The PDK used here is IHP SG13G2 with a modified .lib file: the timing, capacitance and power values were changed, while the .lef, .gds and wire RC files are unchanged. All results below are for the modified .lib, and differ from what the original PDK gives.

$ cat config.mk
export PLATFORM = ihp-sg13g2
export DESIGN_NAME = inst_loader
export DESIGN_NICKNAME = d
export VERILOG_FILES = /design/src/rtl/inst_loader_pkg.sv /design/src/rtl/inst_loader_byte_packer.sv /design/src/rtl/inst_loader.sv
export SDC_FILE = /design/constraint.sdc
export NUM_CORES = 1
export LEC_CHECK = 0
export BUFFER_PORTS_ARGS = -buffer_cell sg13g2_buf_2
export CAP_MARGIN = 25
export CELL_PAD_IN_SITES_DETAIL_PLACEMENT = 0
export CELL_PAD_IN_SITES_GLOBAL_PLACEMENT = 2
export CORE_MARGIN = 22
export CORE_UTILIZATION = 37
export CTS_BUF_LIST = sg13g2_buf_8
export DETAILED_ROUTE_END_ITERATION = 12
export GPL_ROUTABILITY_DRIVEN = 0
export LIB_FILES = /design/modified/sg13g2_stdcell_typ_1p20V_25C.lib
export PLACE_DENSITY = 0.73
export REMOVE_ABC_BUFFERS = 1
export SETUP_SLACK_MARGIN = 0.1
export SLEW_MARGIN = 20
export SYNTH_ARGS = -nofsm -noshare
export SYNTH_HDL_FRONTEND = slang
export SYNTH_HIERARCHICAL = 1
export SYNTH_SLANG_ARGS = --single-unit
$ cat constraint.sdc
create_clock -name clk -period 2.3 [get_ports clk]
set_input_delay 0.46 -clock clk [delete_from_list [all_inputs] [get_ports clk]]
set_output_delay 0.46 -clock clk [all_outputs]
set_load 0.01 [all_outputs]
$ cat src/rtl/inst_loader_pkg.sv
// Shared types and helpers for the boot-time instruction loader.
package inst_loader_pkg;

  typedef enum logic [2:0] {
    LD_IDLE, LD_LEN, LD_DATA, LD_FIN, LD_CHK, LD_DONE, LD_ERR
  } ld_state_e;

  localparam int unsigned BYTES_PER_WORD = 4;

  // Word index to byte address; wraps modulo 2^32.
  function automatic logic [31:0] word_addr(input logic [31:0] base, input logic [31:0] idx);
    return base + {idx[29:0], 2'b00};
  endfunction

endpackage

$ cat src/rtl/inst_loader_byte_packer.sv
// Packs accepted bytes MSB first into 32-bit words; word_vld_o fires with the 4th byte.
module inst_loader_byte_packer
  import inst_loader_pkg::*;
(
  input  logic        clk,
  input  logic        rst,
  input  logic        clr_i,
  input  logic        take_i,
  input  logic [7:0]  byte_i,
  output logic [31:0] word_o,
  output logic        word_vld_o
);

  logic [1:0]  cnt_q;
  logic [23:0] sh_q;

  always_ff @(posedge clk) begin
    if (!rst || clr_i) begin
      cnt_q <= '0;
      sh_q  <= '0;
    end else if (take_i) begin
      cnt_q <= cnt_q + 2'd1;
      sh_q  <= {sh_q[15:0], byte_i};
    end
  end

  // The 4th byte completes the word combinationally so the write lands one cycle later.
  assign word_o     = {sh_q, byte_i};
  assign word_vld_o = take_i && (cnt_q == 2'(BYTES_PER_WORD - 1));

endmodule

$ cat src/rtl/inst_loader.sv
// Streams a length-prefixed big-endian word image into instruction RAM, holding the CPU until done.
// Optional trailing XOR checksum byte: define INST_LOADER_CKSUM_EN.
module inst_loader
  import inst_loader_pkg::*;
#(
  parameter logic [31:0] BASE_ADDR = 32'h0000_0000,
  parameter int unsigned MAX_WORDS = 131071
) (
  input  logic        clk,
  input  logic        rst,
  input  logic        start,
  input  logic [7:0]  in_data,
  input  logic        in_valid,
  output logic        in_ready,
  output logic        mem_we,
  output logic [31:0] mem_addr,
  output logic [31:0] mem_data,
  output logic        busy,
  output logic        done,
  output logic        err,
  output logic        cpu_hold
);

  ld_state_e   state_q;
  logic [31:0] len_q, idx_q, mem_addr_q, mem_data_q;
  logic        in_ready_q, mem_we_q, busy_q, done_q, err_q, cpu_hold_q;
`ifdef INST_LOADER_CKSUM_EN
  logic [7:0]  xor_q;
`endif

  logic        start_ok, take, pk_vld;
  logic [31:0] pk_word;

  // start is only honoured when no load is in flight.
  assign start_ok = start && (state_q == LD_IDLE || state_q == LD_DONE || state_q == LD_ERR);
  assign take     = in_valid && in_ready_q && (state_q == LD_LEN || state_q == LD_DATA);

  inst_loader_byte_packer u_packer (
    .clk       (clk),
    .rst       (rst),
    .clr_i     (start_ok),
    .take_i    (take),
    .byte_i    (in_data),
    .word_o    (pk_word),
    .word_vld_o(pk_vld)
  );

  always_ff @(posedge clk) begin
    if (!rst) begin
      state_q    <= LD_IDLE;
      len_q      <= '0;
      idx_q      <= '0;
      in_ready_q <= 1'b0;
      mem_we_q   <= 1'b0;
      mem_addr_q <= BASE_ADDR;
      mem_data_q <= '0;
      busy_q     <= 1'b0;
      done_q     <= 1'b0;
      err_q      <= 1'b0;
      cpu_hold_q <= 1'b1;
`ifdef INST_LOADER_CKSUM_EN
      xor_q      <= '0;
`endif
    end else begin
      mem_we_q <= 1'b0;
      if (start_ok) begin
        state_q    <= LD_LEN;
        len_q      <= '0;
        idx_q      <= '0;
        in_ready_q <= 1'b1;
        busy_q     <= 1'b1;
        done_q     <= 1'b0;
        err_q      <= 1'b0;
        cpu_hold_q <= 1'b1;
`ifdef INST_LOADER_CKSUM_EN
        xor_q      <= '0;
`endif
      end else begin
        case (state_q)
          LD_LEN: if (pk_vld) begin
            len_q <= pk_word;
            if (pk_word == 32'd0) begin
              state_q    <= LD_FIN;
              in_ready_q <= 1'b0;
            end else if (pk_word > MAX_WORDS) begin
              state_q    <= LD_ERR;
              in_ready_q <= 1'b0;
              busy_q     <= 1'b0;
              err_q      <= 1'b1;
            end else begin
              state_q <= LD_DATA;
            end
          end
          LD_DATA: begin
`ifdef INST_LOADER_CKSUM_EN
            if (take) xor_q <= xor_q ^ in_data;
`endif
            if (pk_vld) begin
              mem_we_q   <= 1'b1;
              mem_addr_q <= word_addr(BASE_ADDR, idx_q);
              mem_data_q <= pk_word;
              idx_q      <= idx_q + 32'd1;
              if (idx_q + 32'd1 == len_q) begin
                state_q    <= LD_FIN;
                in_ready_q <= 1'b0;
              end
            end
          end
`ifdef INST_LOADER_CKSUM_EN
          LD_FIN: begin
            state_q    <= LD_CHK;
            in_ready_q <= 1'b1;
          end
          LD_CHK: if (in_valid && in_ready_q) begin
            in_ready_q <= 1'b0;
            busy_q     <= 1'b0;
            if (in_data == xor_q) begin
              state_q    <= LD_DONE;
              done_q     <= 1'b1;
              cpu_hold_q <= 1'b0;
            end else begin
              state_q <= LD_ERR;
              err_q   <= 1'b1;
            end
          end
`else
          LD_FIN: begin
            state_q    <= LD_DONE;
            busy_q     <= 1'b0;
            done_q     <= 1'b1;
            cpu_hold_q <= 1'b0;
          end
`endif
          default: ;
        endcase
      end
    end
  end

  assign in_ready = in_ready_q;
  assign mem_we   = mem_we_q;
  assign mem_addr = mem_addr_q;
  assign mem_data = mem_data_q;
  assign busy     = busy_q;
  assign done     = done_q;
  assign err      = err_q;
  assign cpu_hold = cpu_hold_q;

endmodule

$ cat ihp-sg13g2_excerpts/config.mk
# Some lines of ihp-sg13g2/config.mk
# The design's config.mk overrides what is set with ?=.
export DONT_USE_CELLS += \
sg13g2_lgcp_1 \
sg13g2_sighold \
sg13g2_slgcp_1 \
sg13g2_dfrbp_2
export MIN_ROUTING_LAYER    ?= Metal2
export MAX_ROUTING_LAYER    ?= Metal5
$ cat ihp-sg13g2_excerpts/tech.lef
# Some lines of ihp-sg13g2/lef/sg13g2_tech.lef
LAYER Metal2
  TYPE ROUTING ;
  DIRECTION VERTICAL ;
  PITCH 0.48 ;
  WIDTH 0.20 ;
END Metal2
LAYER Metal3
  TYPE ROUTING ;
  DIRECTION HORIZONTAL ;
  PITCH 0.42 ;
  WIDTH 0.20 ;
END Metal3
LAYER Metal4
  TYPE ROUTING ;
  DIRECTION VERTICAL ;
  PITCH 0.48 ;
  WIDTH 0.20 ;
END Metal4
LAYER Metal5
  TYPE ROUTING ;
  DIRECTION HORIZONTAL ;
  PITCH 0.42 ;
  WIDTH 0.20 ;
END Metal5
# Some lines of ihp-sg13g2/lef/sg13g2_stdcell.lef
SITE CoreSite
  CLASS CORE ;
  SIZE 0.48 BY 3.78 ;
END CoreSite
$ cat ihp-sg13g2_excerpts/setRC.tcl
# Some lines of ihp-sg13g2/setRC.tcl
# kohm/um and pF/um, for estimates until the routed wires are extracted.
set_layer_rc -layer Metal2 -resistance 2.53519E-03 -capacitance 1.69121E-04
set_layer_rc -layer Metal3 -resistance 1.54329E-03 -capacitance 1.82832E-04
set_layer_rc -layer Metal4 -resistance 6.31424E-04 -capacitance 1.66454E-04
set_layer_rc -layer Metal5 -resistance 6.84051E-04 -capacitance 8.57431E-05
set_wire_rc -signal -resistance 2.07259E-03 -capacitance 1.73072E-04
set_wire_rc -clock -resistance 2.48603E-03 -capacitance 1.44812E-04
$ cat ihp-sg13g2_excerpts/modified/cells.lib
/* modified .lib: these are not the original PDK's values */
/* Excerpt of the modified library that the flow read. Cells: for some kinds of gate, the type with
   the most instances after synthesis (run 1). Some cells of the worst setup path after synthesis
   (run 1) are included. Delay tables are given for some arcs of that path, cut to the rows and
   columns near its slews and loads. Of an arc's conditions, only those that set its delay on the
   path are kept. The other tables are samples, cut to their first index points. Other cells,
   attributes and tables are omitted. */
/* /design/modified/sg13g2_stdcell_typ_1p20V_25C.lib (modified) */
library (sg13g2_stdcell_typ_1p20V_25C) {
  delay_model : table_lookup;
  capacitive_load_unit (1,pf);
  leakage_power_unit : "1pW";
  time_unit : "1ns";
  voltage_unit : "1V";
  input_threshold_pct_fall : 50;
  input_threshold_pct_rise : 50;
  nom_voltage : 1.2;
  output_threshold_pct_fall : 50;
  output_threshold_pct_rise : 50;
  slew_lower_threshold_pct_fall : 20;
  slew_lower_threshold_pct_rise : 20;
  slew_upper_threshold_pct_fall : 80;
  slew_upper_threshold_pct_rise : 80;
  power_lut_template (POWER_7x7ds1) {
    variable_1 : input_transition_time;
    variable_2 : total_output_net_capacitance;
  }
  lu_table_template (TIMING_DELAY_7x7ds1) {
    variable_1 : input_net_transition;
    variable_2 : total_output_net_capacitance;
  }
  power_lut_template (passive_POWER_7x1ds1) {
    variable_1 : input_transition_time;
  }
  cell (sg13g2_a21oi_1) {
    area : 9.072;
    cell_leakage_power : 123.635;
    pin (Y) {
      direction : "output";
      function : "!((A1*A2)+B1)";
      timing () {
        related_pin : "B1";
        timing_sense : negative_unate;
        timing_type : combinational;
        when : "(A1 * !A2)";
        cell_rise (TIMING_DELAY_7x7ds1) {
          index_1 ("0.0186, 0.0966");
          index_2 ("0.001, 0.0234");
          values ( \
            "0.0323038, 0.129854", \
            "0.0521762, 0.155577" \
          );
        }
      }
      internal_power () {
        related_pin : "B1";
        rise_power (POWER_7x7ds1) {
          index_1 ("0.0186, 0.0966");
          index_2 ("0.001, 0.0234, 0.039");
          values ( \
            "0.00224888, 0.00269757, 0.00265618", \
            "0.00218927, 0.00244801, 0.00249617" \
          );
        }
      }
    }
    pin (A1) {
      direction : "input";
      capacitance : 0.00235086;
      rise_capacitance : 0.00232902;
      fall_capacitance : 0.0023727;
    }
    pin (A2) {
      direction : "input";
      capacitance : 0.0023786;
      rise_capacitance : 0.00241474;
      fall_capacitance : 0.00234246;
    }
    pin (B1) {
      direction : "input";
      capacitance : 0.00224507;
      rise_capacitance : 0.00230006;
      fall_capacitance : 0.00219008;
    }
  }
  cell (sg13g2_and2_1) {
    area : 9.072;
    cell_leakage_power : 130.73;
    pin (X) {
      direction : "output";
      function : "(A*B)";
    }
    pin (A) {
      direction : "input";
      capacitance : 0.00185607;
      rise_capacitance : 0.00185739;
      fall_capacitance : 0.00185474;
    }
    pin (B) {
      direction : "input";
      capacitance : 0.00185137;
      rise_capacitance : 0.00189033;
      fall_capacitance : 0.0018124;
    }
  }
  cell (sg13g2_and3_1) {
    area : 12.7008;
    pin (X) {
      direction : "output";
      function : "(A*B*C)";
      timing () {
        related_pin : "A";
        timing_sense : positive_unate;
        timing_type : combinational;
        cell_rise (TIMING_DELAY_7x7ds1) {
          index_1 ("0.0186, 0.0966");
          index_2 ("0.001, 0.0234");
          values ( \
            "0.104284, 0.191989", \
            "0.141172, 0.229469" \
          );
        }
      }
    }
    pin (A) {
      direction : "input";
      capacitance : 0.00185108;
      rise_capacitance : 0.00184588;
      fall_capacitance : 0.00185627;
    }
    pin (B) {
      direction : "input";
      capacitance : 0.00183552;
      rise_capacitance : 0.00186627;
      fall_capacitance : 0.00180477;
    }
    pin (C) {
      direction : "input";
      capacitance : 0.00184141;
      rise_capacitance : 0.00188093;
      fall_capacitance : 0.0018019;
    }
  }
  cell (sg13g2_buf_1) {
    area : 7.2576;
    cell_leakage_power : 98.1821;
    pin (X) {
      direction : "output";
      function : "A";
    }
    pin (A) {
      direction : "input";
      capacitance : 0.00181071;
      rise_capacitance : 0.00183418;
      fall_capacitance : 0.00178724;
    }
  }
  cell (sg13g2_buf_8) {
    area : 23.5872;
    pin (X) {
      direction : "output";
      function : "A";
      timing () {
        related_pin : "A";
        timing_sense : positive_unate;
        timing_type : combinational;
        cell_rise (TIMING_DELAY_7x7ds1) {
          index_1 ("0.0186, 0.0966, 0.174");
          index_2 ("0.001, 0.1872, 0.312");
          values ( \
            "0.0553117, 0.127424, 0.170852", \
            "0.0927417, 0.166018, 0.209299", \
            "0.117093, 0.192313, 0.235501" \
          );
        }
      }
    }
    pin (A) {
      direction : "input";
      capacitance : 0.00685262;
      rise_capacitance : 0.00696708;
      fall_capacitance : 0.00673818;
    }
  }
  cell (sg13g2_dfrbpq_1) {
    area : 48.9888;
    cell_leakage_power : 331.835;
    pin (Q) {
      direction : "output";
      function : "IQ";
      timing () {
        related_pin : "CLK";
        timing_sense : non_unate;
        timing_type : rising_edge;
        cell_rise (TIMING_DELAY_7x7ds1) {
          index_1 ("0.0186, 0.0966");
          index_2 ("0.001, 0.0234");
          values ( \
            "0.143807, 0.203832", \
            "0.178372, 0.238926" \
          );
        }
      }
    }
    pin (CLK) {
      direction : "input";
      capacitance : 0.00310204;
      rise_capacitance : 0.00332567;
      fall_capacitance : 0.00284114;
      internal_power () {
        rise_power (passive_POWER_7x1ds1) {
          index_1 ("0.0186, 0.0966");
          values ( \
            "0.00994212, 0.00959445" \
          );
        }
      }
    }
    pin (D) {
      direction : "input";
      capacitance : 0.00158997;
      rise_capacitance : 0.00157867;
      fall_capacitance : 0.00160129;
    }
    pin (RESET_B) {
      direction : "input";
      capacitance : 0.00569706;
      rise_capacitance : 0.00570818;
      fall_capacitance : 0.00568779;
    }
    ff (IQ,IQN) {
      clear : "RESET_B'";
      clocked_on : "CLK";
      next_state : "D";
    }
  }
  cell (sg13g2_inv_1) {
    area : 5.4432;
    cell_leakage_power : 68.6735;
    pin (Y) {
      direction : "output";
      function : "!(A)";
      timing () {
        related_pin : "A";
        timing_sense : negative_unate;
        timing_type : combinational;
        cell_fall (TIMING_DELAY_7x7ds1) {
          index_1 ("0.0186, 0.0966");
          index_2 ("0.001, 0.0234");
          values ( \
            "0.015907, 0.0577186", \
            "0.0317474, 0.09428" \
          );
        }
      }
    }
    pin (A) {
      direction : "input";
      capacitance : 0.00295347;
      rise_capacitance : 0.00300678;
      fall_capacitance : 0.00290018;
    }
  }
  cell (sg13g2_mux2_1) {
    area : 18.144;
    cell_leakage_power : 130.56;
    pin (X) {
      direction : "output";
      function : "(!S*A0)+(S*A1)";
      timing () {
        related_pin : "A0";
        timing_sense : positive_unate;
        timing_type : combinational;
        cell_rise (TIMING_DELAY_7x7ds1) {
          index_1 ("0.0186, 0.0966");
          index_2 ("0.001, 0.0234");
          values ( \
            "0.0738744, 0.139909", \
            "0.107082, 0.173428" \
          );
        }
      }
    }
    pin (A0) {
      direction : "input";
      capacitance : 0.00247469;
      rise_capacitance : 0.00251248;
      fall_capacitance : 0.00243689;
    }
    pin (A1) {
      direction : "input";
      capacitance : 0.0025673;
      rise_capacitance : 0.00260494;
      fall_capacitance : 0.00252966;
    }
    pin (S) {
      direction : "input";
      capacitance : 0.00449478;
      rise_capacitance : 0.00453597;
      fall_capacitance : 0.00445359;
    }
  }
  cell (sg13g2_nand2_1) {
    area : 7.2576;
    cell_leakage_power : 92.62;
    pin (Y) {
      direction : "output";
      function : "!(A*B)";
      internal_power () {
        related_pin : "B";
        rise_power (POWER_7x7ds1) {
          index_1 ("0.0186, 0.0966, 0.174");
          index_2 ("0.001, 0.0234");
          values ( \
            "0.0031074, 0.00334243", \
            "0.00286439, 0.00312558", \
            "0.00304971, 0.00302734" \
          );
        }
      }
    }
    pin (A) {
      direction : "input";
      capacitance : 0.00227988;
      rise_capacitance : 0.00231284;
      fall_capacitance : 0.00224693;
    }
    pin (B) {
      direction : "input";
      capacitance : 0.00235271;
      rise_capacitance : 0.00244586;
      fall_capacitance : 0.00225956;
    }
  }
  cell (sg13g2_nand4_1) {
    area : 10.8864;
    pin (Y) {
      direction : "output";
      function : "!(A*B*C*D)";
      timing () {
        related_pin : "D";
        timing_sense : negative_unate;
        timing_type : combinational;
        cell_fall (TIMING_DELAY_7x7ds1) {
          index_1 ("0.0966, 0.174");
          index_2 ("0.001, 0.0234, 0.039");
          values ( \
            "0.132729, 0.353782, 0.503732", \
            "0.15433, 0.382392, 0.532998" \
          );
        }
      }
    }
    pin (A) {
      direction : "input";
      capacitance : 0.00226811;
      rise_capacitance : 0.00229295;
      fall_capacitance : 0.00224327;
    }
    pin (B) {
      direction : "input";
      capacitance : 0.00237817;
      rise_capacitance : 0.00245451;
      fall_capacitance : 0.00230182;
    }
    pin (C) {
      direction : "input";
      capacitance : 0.00239297;
      rise_capacitance : 0.00247935;
      fall_capacitance : 0.00230658;
    }
    pin (D) {
      direction : "input";
      capacitance : 0.00236948;
      rise_capacitance : 0.0024658;
      fall_capacitance : 0.00227316;
    }
  }
  cell (sg13g2_nor2_1) {
    area : 7.2576;
    cell_leakage_power : 45.6079;
    pin (Y) {
      direction : "output";
      function : "!(A+B)";
    }
    pin (A) {
      direction : "input";
      capacitance : 0.00325353;
      rise_capacitance : 0.00322303;
      fall_capacitance : 0.00328402;
    }
    pin (B) {
      direction : "input";
      capacitance : 0.00312339;
      rise_capacitance : 0.00320226;
      fall_capacitance : 0.00304451;
    }
  }
  cell (sg13g2_nor3_1) {
    area : 9.072;
    pin (Y) {
      direction : "output";
      function : "!(A+B+C)";
      timing () {
        related_pin : "B";
        timing_sense : negative_unate;
        timing_type : combinational;
        cell_rise (TIMING_DELAY_7x7ds1) {
          index_1 ("0.0186, 0.0966, 0.174");
          index_2 ("0.001, 0.0234");
          values ( \
            "0.0634826, 0.240447", \
            "0.0858698, 0.266016", \
            "0.100056, 0.289368" \
          );
        }
      }
    }
    pin (A) {
      direction : "input";
      capacitance : 0.00322175;
      rise_capacitance : 0.00317804;
      fall_capacitance : 0.00326545;
    }
    pin (B) {
      direction : "input";
      capacitance : 0.00323382;
      rise_capacitance : 0.00322354;
      fall_capacitance : 0.00324411;
    }
    pin (C) {
      direction : "input";
      capacitance : 0.00310167;
      rise_capacitance : 0.00318451;
      fall_capacitance : 0.00301883;
    }
  }
  cell (sg13g2_o21ai_1) {
    area : 9.072;
    cell_leakage_power : 145.636;
    pin (Y) {
      direction : "output";
      function : "!((A1+A2)*B1)";
      timing () {
        related_pin : "A1";
        timing_sense : negative_unate;
        timing_type : combinational;
        cell_rise (TIMING_DELAY_7x7ds1) {
          index_1 ("0.0186, 0.0966, 0.174");
          index_2 ("0.001, 0.0234, 0.039");
          values ( \
            "0.090236, 0.301896, 0.446828", \
            "0.12872, 0.345643, 0.490957", \
            "0.153743, 0.383083, 0.528929" \
          );
        }
      }
    }
    pin (A1) {
      direction : "input";
      capacitance : 0.00313554;
      rise_capacitance : 0.00322169;
      fall_capacitance : 0.0030494;
    }
    pin (A2) {
      direction : "input";
      capacitance : 0.00310676;
      rise_capacitance : 0.00328061;
      fall_capacitance : 0.0029329;
    }
    pin (B1) {
      direction : "input";
      capacitance : 0.00298496;
      rise_capacitance : 0.00306865;
      fall_capacitance : 0.00290127;
    }
  }
  cell (sg13g2_or2_1) {
    area : 9.072;
    cell_leakage_power : 86.1713;
    pin (X) {
      direction : "output";
      function : "(A+B)";
      timing () {
        related_pin : "A";
        timing_sense : positive_unate;
        timing_type : combinational;
        cell_rise (TIMING_DELAY_7x7ds1) {
          index_1 ("0.0186, 0.0966");
          index_2 ("0.001, 0.0234");
          values ( \
            "0.0450934, 0.0978728", \
            "0.0748243, 0.128022" \
          );
        }
      }
    }
    pin (A) {
      direction : "input";
      capacitance : 0.00219719;
      rise_capacitance : 0.00218878;
      fall_capacitance : 0.00220559;
    }
    pin (B) {
      direction : "input";
      capacitance : 0.00204444;
      rise_capacitance : 0.00209057;
      fall_capacitance : 0.00199829;
    }
  }
  cell (sg13g2_tiehi) {
    area : 7.2576;
    cell_leakage_power : 41.8076;
    pin (L_HI) {
      direction : "output";
      function : "1";
    }
  }
  cell (sg13g2_xnor2_1) {
    area : 14.5152;
    cell_leakage_power : 111.017;
    pin (Y) {
      direction : "output";
      function : "!(A^B)";
    }
    pin (A) {
      direction : "input";
      capacitance : 0.00444121;
      rise_capacitance : 0.00446743;
      fall_capacitance : 0.00441499;
    }
    pin (B) {
      direction : "input";
      capacitance : 0.00401976;
      rise_capacitance : 0.00403659;
      fall_capacitance : 0.00400294;
    }
  }
  cell (sg13g2_xor2_1) {
    area : 14.5152;
    pin (X) {
      direction : "output";
      function : "(A^B)";
      timing () {
        related_pin : "B";
        timing_sense : positive_unate;
        timing_type : combinational;
        when : "!A";
        cell_fall (TIMING_DELAY_7x7ds1) {
          index_1 ("0.0966, 0.174");
          index_2 ("0.001, 0.0234");
          values ( \
            "0.106569, 0.165807", \
            "0.126761, 0.18749" \
          );
        }
      }
    }
    pin (A) {
      direction : "input";
      capacitance : 0.00453876;
      rise_capacitance : 0.00459278;
      fall_capacitance : 0.00448474;
    }
    pin (B) {
      direction : "input";
      capacitance : 0.00405713;
      rise_capacitance : 0.00412125;
      fall_capacitance : 0.00399302;
    }
  }
}
The following results are with the modified .lib, not the original.
# The excerpt's cells in the synthesized netlist (run 1)
# synth_cell_usage
lib_cell	n	total_area_um2
nand2_1	238	1727.3
dfrbpq_1	161	7887.2
a21oi_1	115	1043.3
buf_1	68	493.5
nor2_1	54	391.9
xnor2_1	38	551.6
nor3_1	30	272.2
xor2_1	23	333.8
inv_1	19	103.4
nand4_1	12	130.6
and2_1	10	90.7
o21ai_1	8	72.6
buf_8	7	165.1
and3_1	5	63.5
or2_1	5	45.4
tiehi	2	14.5
mux2_1	1	18.1
types not in the excerpt (17)	155	1763.4
total	951	15168.2

# Slew, load and delay along the worst setup path after synthesis (run 1)
# OpenSTA, ideal clock, no wires.
# synth_path_start
path_kind	input to register
port_arrival_ns	0.4600
# synth_arcs
lib_cell	pins	edge_in_out	input_transition_ns	fanout	load_cap_pF	arc_delay_ns	out_arrival_ns
nand3b_1	B->Y	rise->fall	0.0000	1	0.0022	0.0701	0.5301
a21oi_1	B1->Y	fall->rise	0.0598	1	0.0070	0.0696	0.5997
buf_8	A->X	rise->rise	0.0655	6	0.0323	0.0901	0.6898
buf_8	A->X	rise->rise	0.0312	10	0.0227	0.0698	0.7595
and3_1	A->X	rise->rise	0.0251	5	0.0125	0.1525	0.9121
inv_1	A->Y	rise->fall	0.0792	3	0.0095	0.0503	0.9624
nor3_1	B->Y	fall->rise	0.0370	6	0.0128	0.1621	1.1245
nand3_1	A->Y	rise->fall	0.1781	3	0.0101	0.1879	1.3124
nor2_1	B->Y	fall->rise	0.1569	4	0.0114	0.1270	1.4394
nand4_1	D->Y	rise->fall	0.1158	1	0.0040	0.1679	1.6073
xor2_1	B->X	fall->fall	0.1068	1	0.0030	0.1146	1.7219
nor2_1	B->Y	fall->rise	0.0518	1	0.0016	0.0434	1.7653
# synth_path_end
arrival_ns	1.7653
required_time_ns	2.1884
setup_slack_ns	0.4231

The following results are with the modified .lib, not the original.
==> results.py, run 1 <==
metrics = {
    "outcome": {
        "outcome": "finished with violations",
        "violations": "fanout limit",
    },
    "clock_network": {
        "clk_latency_ns": 0.29,
        "numCtsBuffers": 49,
        "cts_resized": 0,
        "cts-root-buf": "buf_8",
        "path_clk_slew_ns": 0.03,
        "clock_sinks": 161,
        "ctsHoldBuffers": 0,
        "cts_max_level": 5,
        "cts_max_path_buffers": 3,
        "cts_tree": "built",
        "post-cts-setup-buffers": 0,
    },
    "layout": {
        "drive_gt1_share_pct": 12.5,
        "stdcell_count": 1230,
        "mostFrequentLayoutCells": "nand2_1, dfrbpq_1, tiehi",
        "n_antenna_cell": 0,
        "fill_cells": 2577,
        "layout_commonest_cell": "nand2_1",
        "final_area_um2": 17900,
        "fin_nets": 1243,
        "syn_to_final_growth_pct": 17.9,
    },
    "die": {
        "fp.dieH_um": 246,
        "ios": 82,
        "dieArea_um2": 60700,
        "die_w_um": 246,
        "start_util_pct": 37.5,
        "row_count": 53,
        "core_um2": 40500,
        "tap_cells": 0,
    },
    "detailed_routing": {
        "wl_um": 29100,
        "dr.pass1.iters": 4,
        "post_drt_wl_per_cell_um": 23.7,
        "vias_per_cell": 5.35,
        "drcViolationCount": 0,
        "vias": 6581,
        "drtIter0Drc": 206,
        "ant_nets": 0,
    },
    "power_and_ir_drop": {
        "p_comb_share_pct": 2.0,
        "p_int_w": 0.00498,
        "pwr-share-seq_pct": 58.0,
        "switchingPower_w": 0.000922,
        "swShare_pct": 15.6,
        "leakage_nw": 1070,
        "p_clk_share_pct": 40.0,
        "fin_total_pwr_w": 0.00590,
        "peakVddDrop_mv": 11.1,
        "p_per_area_nw_per_um2": 330,
    },
    "timing": {
        "max_freq_ghz": 0.520,
        "setup_tns_ns": 0,
        "finClkSkew_ns": 0.00544,
        "finalHoldViolCount": 0,
        "worstMarginPinSlew_ns": 0.337,
        "slew-limit-headroom_pct": 86.5,
        "rsz0062_at_grt": "false",
        "fin_crit_ns": 1.92,
        "hold_slack_ns": 0.246,
        "timing.final.crit_share_pct": 83.6,
        "setup_violations": 0,
        "drv_slew": 0,
        "drv_fanout": 1,
    },
    "placed_design": {
        "io_buffers": 79,
        "post_dp_cell_area_um2": 16700,
        "dp_cells": 1180,
        "dp_hpwl_um": 22500,
    },
    "synthesis": {
        "ys_seq_area_share_pct": 52.0,
        "synth_comb_area_leader": "simple AND/OR/NAND/NOR gates",
        "synth_compound_area_share_pct": 10.8,
        "synth_cell_types": 34,
        "syn_inst": 951,
        "synthSimpleGateAreaFrac_pct": 24.2,
        "yosysWarningCount": 4,
        "avgSynthCellArea_um2": 15.9,
        "netlist_area_um2": 15200,
        "synth-seq-cells": 161,
        "synthMuxAreaShare_pct": 0.120,
        "synth_xor_area_share_pct": 5.84,
    },
    "global_route": {
        "gr-total-overflow": 0,
        "grt_antenna_before_repair": 0,
        "grt_max_degree": 17,
        "grt_pass1_wl_um": 45800,
        "grtUsageTotal_pct": 6.43,
        "grt_pass1_vias": 7145,
    },
    "worst_setup_path": {
        "startpoint_type": "flip-flop",
        "arrival_ns": 2.10,
        "crit_required_ns": 2.48,
        "endpoint_kind": "flip-flop",
        "cp_max_fo": 6,
        "crit_type": "reg2reg",
        "ff2ff_path_depth": 10,
    },
    "worst_hold_path": {
        "hold_path_depth": 2,
        "hold_path.class": "reg2reg",
    },
    "job": {
        "maxCapViolCount": 0,
    },
}
cells in the mapped netlist:
| library cell | n | area (um^2) |
|---|---|---|
| inv_1 | 19 | 103 |
| nor2_2 | 1 | 10.9 |
| mux2_1 | 1 | 18.1 |
| nand3_1 | 26 | 236 |
| nand4_1 | 12 | 131 |
| and2_1 | 10 | 90.7 |
| buf_1 | 68 | 494 |
| a21oi_2 | 20 | 290 |
| or2_1 | 5 | 45.4 |
| nand3b_1 | 4 | 50.8 |
| xnor2_1 | 38 | 552 |
| nand2b_1 | 30 | 272 |
| xor2_1 | 23 | 334 |
| a21oi_1 | 115 | 1040 |
| tielo | 1 | 7.26 |
| buf_4 | 5 | 72.6 |
| buf_2 | 14 | 127 |
| dfrbpq_1 | 161 | 7890 |
| tiehi | 2 | 14.5 |
| a22oi_1 | 6 | 65.1 |
| a21o_1 | 6 | 76.2 |
| nor4_1 | 17 | 185 |
| nand2_1 | 238 | 1730 |
| nor2b_1 | 11 | 99.8 |
| and4_1 | 4 | 58.1 |
| nor4_2 | 1 | 21.8 |
| nor2_1 | 54 | 392 |
| buf_8 | 7 | 165 |
| nor3_1 | 30 | 272 |
| or3_1 | 1 | 12.7 |
| o21ai_1 | 8 | 72.6 |
| and3_1 | 5 | 63.5 |
| a221oi_1 | 6 | 87.1 |
| buf_16 | 2 | 90.7 |
final cells by class:
type                    count  area, um^2  area share [%]
multi-input cells         672        6210            34.7
clock buffers              49        1160            6.46
inverters                  19         103           0.578
flip-flops and latches    161        7890            44.1
clock inverters             1        5.44          0.0304
repair buffers            165        1350            7.54
tie cells                 163        1180            6.61
registers in the layout, summed over array words and instances, names as in the netlist:
register	cells
state_q	3
u_packer/cnt_q	2
done	1
mem_addr	30
idx_q	32
busy	1
cpu_hold	1
mem_data	32
len_q	32
mem_we	1
u_packer/sh_q	24
in_ready	1
err	1
power by group through the flow:
stage | Clock [W] | Sequential (W) | Combinational, W
final | 0.00236 | 0.00342 | 0.000121
after global routing | 0.00253 | 0.00342 | 0.000139
after CTS | 0.00242 | 0.00342 | 0.000119
after detailed placement | 0 | 0.00345 | 0.000119
after global placement | 0 | 0.00345 | 0.000119
after floorplan | 0 | 0.00345 | 0.0000734
final timing paths:
check,start,endpoint,slack (ns)
worst max-delay path,idx_q[7]$_SDFFE_PP0P_,state_q[0]$_SDFFE_PN0P_,0.38
worst min-delay path,done$_SDFFE_PP0P_,done$_SDFFE_PP0P_,0.25
worst max register to register,idx_q[7]$_SDFFE_PP0P_,state_q[0]$_SDFFE_PN0P_,0.38
worst min register to register,done$_SDFFE_PP0P_,done$_SDFFE_PP0P_,0.25
critical path: stages (launching register included):
cell,delay [ns]
dfrbpq_1,0.21
nand4_1,0.28
nor4_2,0.25
buf_1,0.14
buf_1,0.13
nand4_1,0.19
nor3_1,0.11
a21oi_1,0.04
nor4_1,0.12
and4_1,0.25
a21o_1,0.09
kinds of logic after synthesis:
family | count (synthesis)
other | 3
and+or+nand+nor | 449
xor gates and xnor gates | 61
DFF | 161
muxes | 1
buffers and inverters | 115
AOI/OAI and AO/OA | 161
per-layer routing:
metal | routed length, um | up-vias | GRT usage (%)
Metal1 | - | 3638 | -
Metal2 | 14500 | 2912 | 14.3
Metal3 | 14400 | 31 | 11.6
Metal4 | 170 | 0 | 0
Metal5 | 0 | - | 0
metrics by stage:
step | utilization (%) | setup WS (ns)
after floorplan | - | -1.60
after global placement | 41.3 | 0.205
after detailed placement | 41.3 | 0.193
after CTS | 44.2 | 0.362
after global routing | 44.2 | 0.128
final | 44.2 | 0.377
(Power assumes the default switching activity.)
==> run 2, diff against run 1 <==
Clock period 2.3 ns to 1.9 ns, I/O delays scaled along.
The following results are with the modified .lib, not the original.
==> results.py, run 2 (synthesis gave the netlist of run 1 again) <==
metrics = {
    "timing": {
        "setup_tns_ns": 0,
        "drv_fanout": 1,
        "finalHoldViolCount": 0,
        "timing.final.crit_share_pct": 92.1,
        "max_freq_ghz": 0.571,
        "finClkSkew_ns": 0.00421,
        "fin_crit_ns": 1.75,
        "setup_ws_ns": 0.150,
        "setup_violations": 0,
        "slew-limit-headroom_pct": 85.4,
        "worstMarginPinSlew_ns": 0.365,
        "drv_slew": 0,
        "rsz0062_at_grt": "true",
    },
    "placed_design": {
        "dp_hpwl_um": 23100,
        "post_dp_cell_area_um2": 17000,
        "place_ws_ns": 0.0850,
        "dp_cells": 1217,
        "io_buffers": 79,
    },
    "layout": {
        "n_antenna_cell": 0,
        "fin_nets": 1288,
        "final_area_um2": 18300,
        "fin_util_pct": 45.1,
        "syn_to_final_growth_pct": 20.5,
        "mostFrequentLayoutCells": "nand2_1, tiehi, dfrbpq_1",
        "seq_area_um2": 7890,
        "layout_commonest_cell": "nand2_1",
        "drive_gt1_share_pct": 13.5,
        "stdcell_count": 1275,
        "fill_cells": 2538,
        "multi_input_area_um2": 6240,
    },
    "clock_network": {
        "numCtsBuffers": 49,
        "cts_max_level": 5,
        "path_clk_slew_ns": 0.03,
        "cts_max_path_buffers": 3,
        "ctsHoldBuffers": 0,
        "cts-root-buf": "buf_8",
        "clk_latency_ns": 0.29,
        "clock_sinks": 161,
        "cts_tree": "built",
    },
    "worst_setup_path": {
        "endpoint_kind": "flip-flop",
        "startpoint_type": "flip-flop",
        "arrival_ns": 1.93,
        "ff2ff_setup_slack_ns": 0.15,
        "worstReg2RegStart": "idx_q[11]$_SDFFE_PP0P_",
        "cp_max_fo": 4,
        "worstReg2RegEnd": "state_q[0]$_SDFFE_PN0P_",
        "crit_required_ns": 2.08,
        "crit_type": "reg2reg",
        "ff2ff_path_depth": 12,
    },
    "global_route": {
        "grt_pass1_wl_um": 47400,
        "grt_antenna_before_repair": 0,
        "grt_max_degree": 17,
        "grt_pass1_vias": 7372,
        "gr-total-overflow": 0,
        "grtUsageTotal_pct": 6.65,
    },
    "power_and_ir_drop": {
        "p_per_area_nw_per_um2": 392,
        "p_int_w": 0.00603,
        "pwr-share-seq_pct": 57.9,
        "peakVddDrop_mv": 18.8,
        "swShare_pct": 15.7,
        "switchingPower_w": 0.00112,
        "p_comb_share_pct": 2.1,
        "leakage_nw": 1060,
        "p_clk_share_pct": 40.0,
    },
    "worst_hold_path": {
        "hold_path_depth": 2,
        "hold_path.class": "reg2reg",
        "min_to": "err$_SDFFE_PP0P_",
        "min_from": "err$_SDFFE_PP0P_",
    },
    "die": {
        "dieArea_um2": 60700,
        "tap_cells": 0,
        "row_count": 53,
        "start_util_pct": 37.5,
        "core_um2": 40500,
        "fp.dieH_um": 246,
        "ios": 82,
        "die_w_um": 246,
    },
    "outcome": {
        "violations": "fanout limit",
        "outcome": "finished with violations",
    },
    "detailed_routing": {
        "drcViolationCount": 0,
        "vias_per_cell": 5.21,
        "post_drt_wl_per_cell_um": 23.3,
        "vias": 6642,
        "wl_um": 29600,
        "dr.pass1.iters": 4,
        "drtIter0Drc": 267,
        "ant_nets": 0,
    },
    "job": {
        "maxCapViolCount": 0,
    },
}
[run 2: layer usage]
layer,up-vias,routed length (um),global-route usage [%]
Metal5,-,0,0
Metal3,32,14300,11.7
Metal4,0,350,0.0214
Metal2,2882,15000,15.2
Metal1,3728,-,-
[run 2: power by group through the flow]
stage | sequential (W) | combinational, W | clock [W]
global placement | 0.00418 | 0.000146 | 0
floorplan | 0.00418 | 0.0000888 | 0
CTS | 0.00414 | 0.000146 | 0.00293
global route | 0.00414 | 0.000172 | 0.00309
finish | 0.00414 | 0.000148 | 0.00286
detailed placement | 0.00418 | 0.000146 | 0
[run 2: final cells by class]
| class | instances | share of cell area (%) |
|---|---|---|
| sequential | 161 | 43.2 |
| multi-input combinational | 672 | 34.1 |
| timing repair buffer | 210 | 9.29 |
| tie | 163 | 6.47 |
| clock buffer | 49 | 6.33 |
| inverter | 19 | 0.566 |
| clock inverter | 1 | 0.0298 |
[run 2: worst max-delay path, stage by stage (launching register included)]
cell	delay [ns]
dfrbpq_1	0.16
nand4_1	0.25
nor4_2	0.14
buf_2	0.12
buf_1	0.08
and3_1	0.14
buf_2	0.09
and2_1	0.11
nor4_2	0.04
nor4_2	0.12
buf_2	0.10
and4_1	0.22
a21o_1	0.09
[run 2: metrics by stage]
stage | hold WS, ns | total power [W]
floorplan | 0.252 | 0.00426
global placement | 0.237 | 0.00433
detailed placement | 0.240 | 0.00432
CTS | 0.248 | 0.00722
global route | 0.250 | 0.00740
finish | 0.247 | 0.00716
[run 2: what timing repair did]
action / in CTS / in global routing
endpoints found under the setup margin: 0 / 30
gates resized for setup: 0 / 11
setup buffers: 0 / 8
hold endpoints to repair: 0 / 0
[run 2: worst max-delay path by stage]
stage                     slack, ns              startpoint                       to  cells past startpoint
final                          0.15  idx_q[11]$_SDFFE_PP0P_  state_q[0]$_SDFFE_PN0P_                     12
after global routing          0.005   idx_q[0]$_SDFFE_PP0P_  state_q[0]$_SDFFE_PN0P_                     13
after CTS                      0.14  idx_q[14]$_SDFFE_PP0P_  state_q[0]$_SDFFE_PN0P_                     10
after detailed placement       0.08                in_valid   idx_q[30]$_SDFFE_PP0P_                     13
after global placement         0.12                in_valid  state_q[0]$_SDFFE_PN0P_                     12
after floorplan               -1.92                in_valid   idx_q[21]$_SDFFE_PP0P_                     10
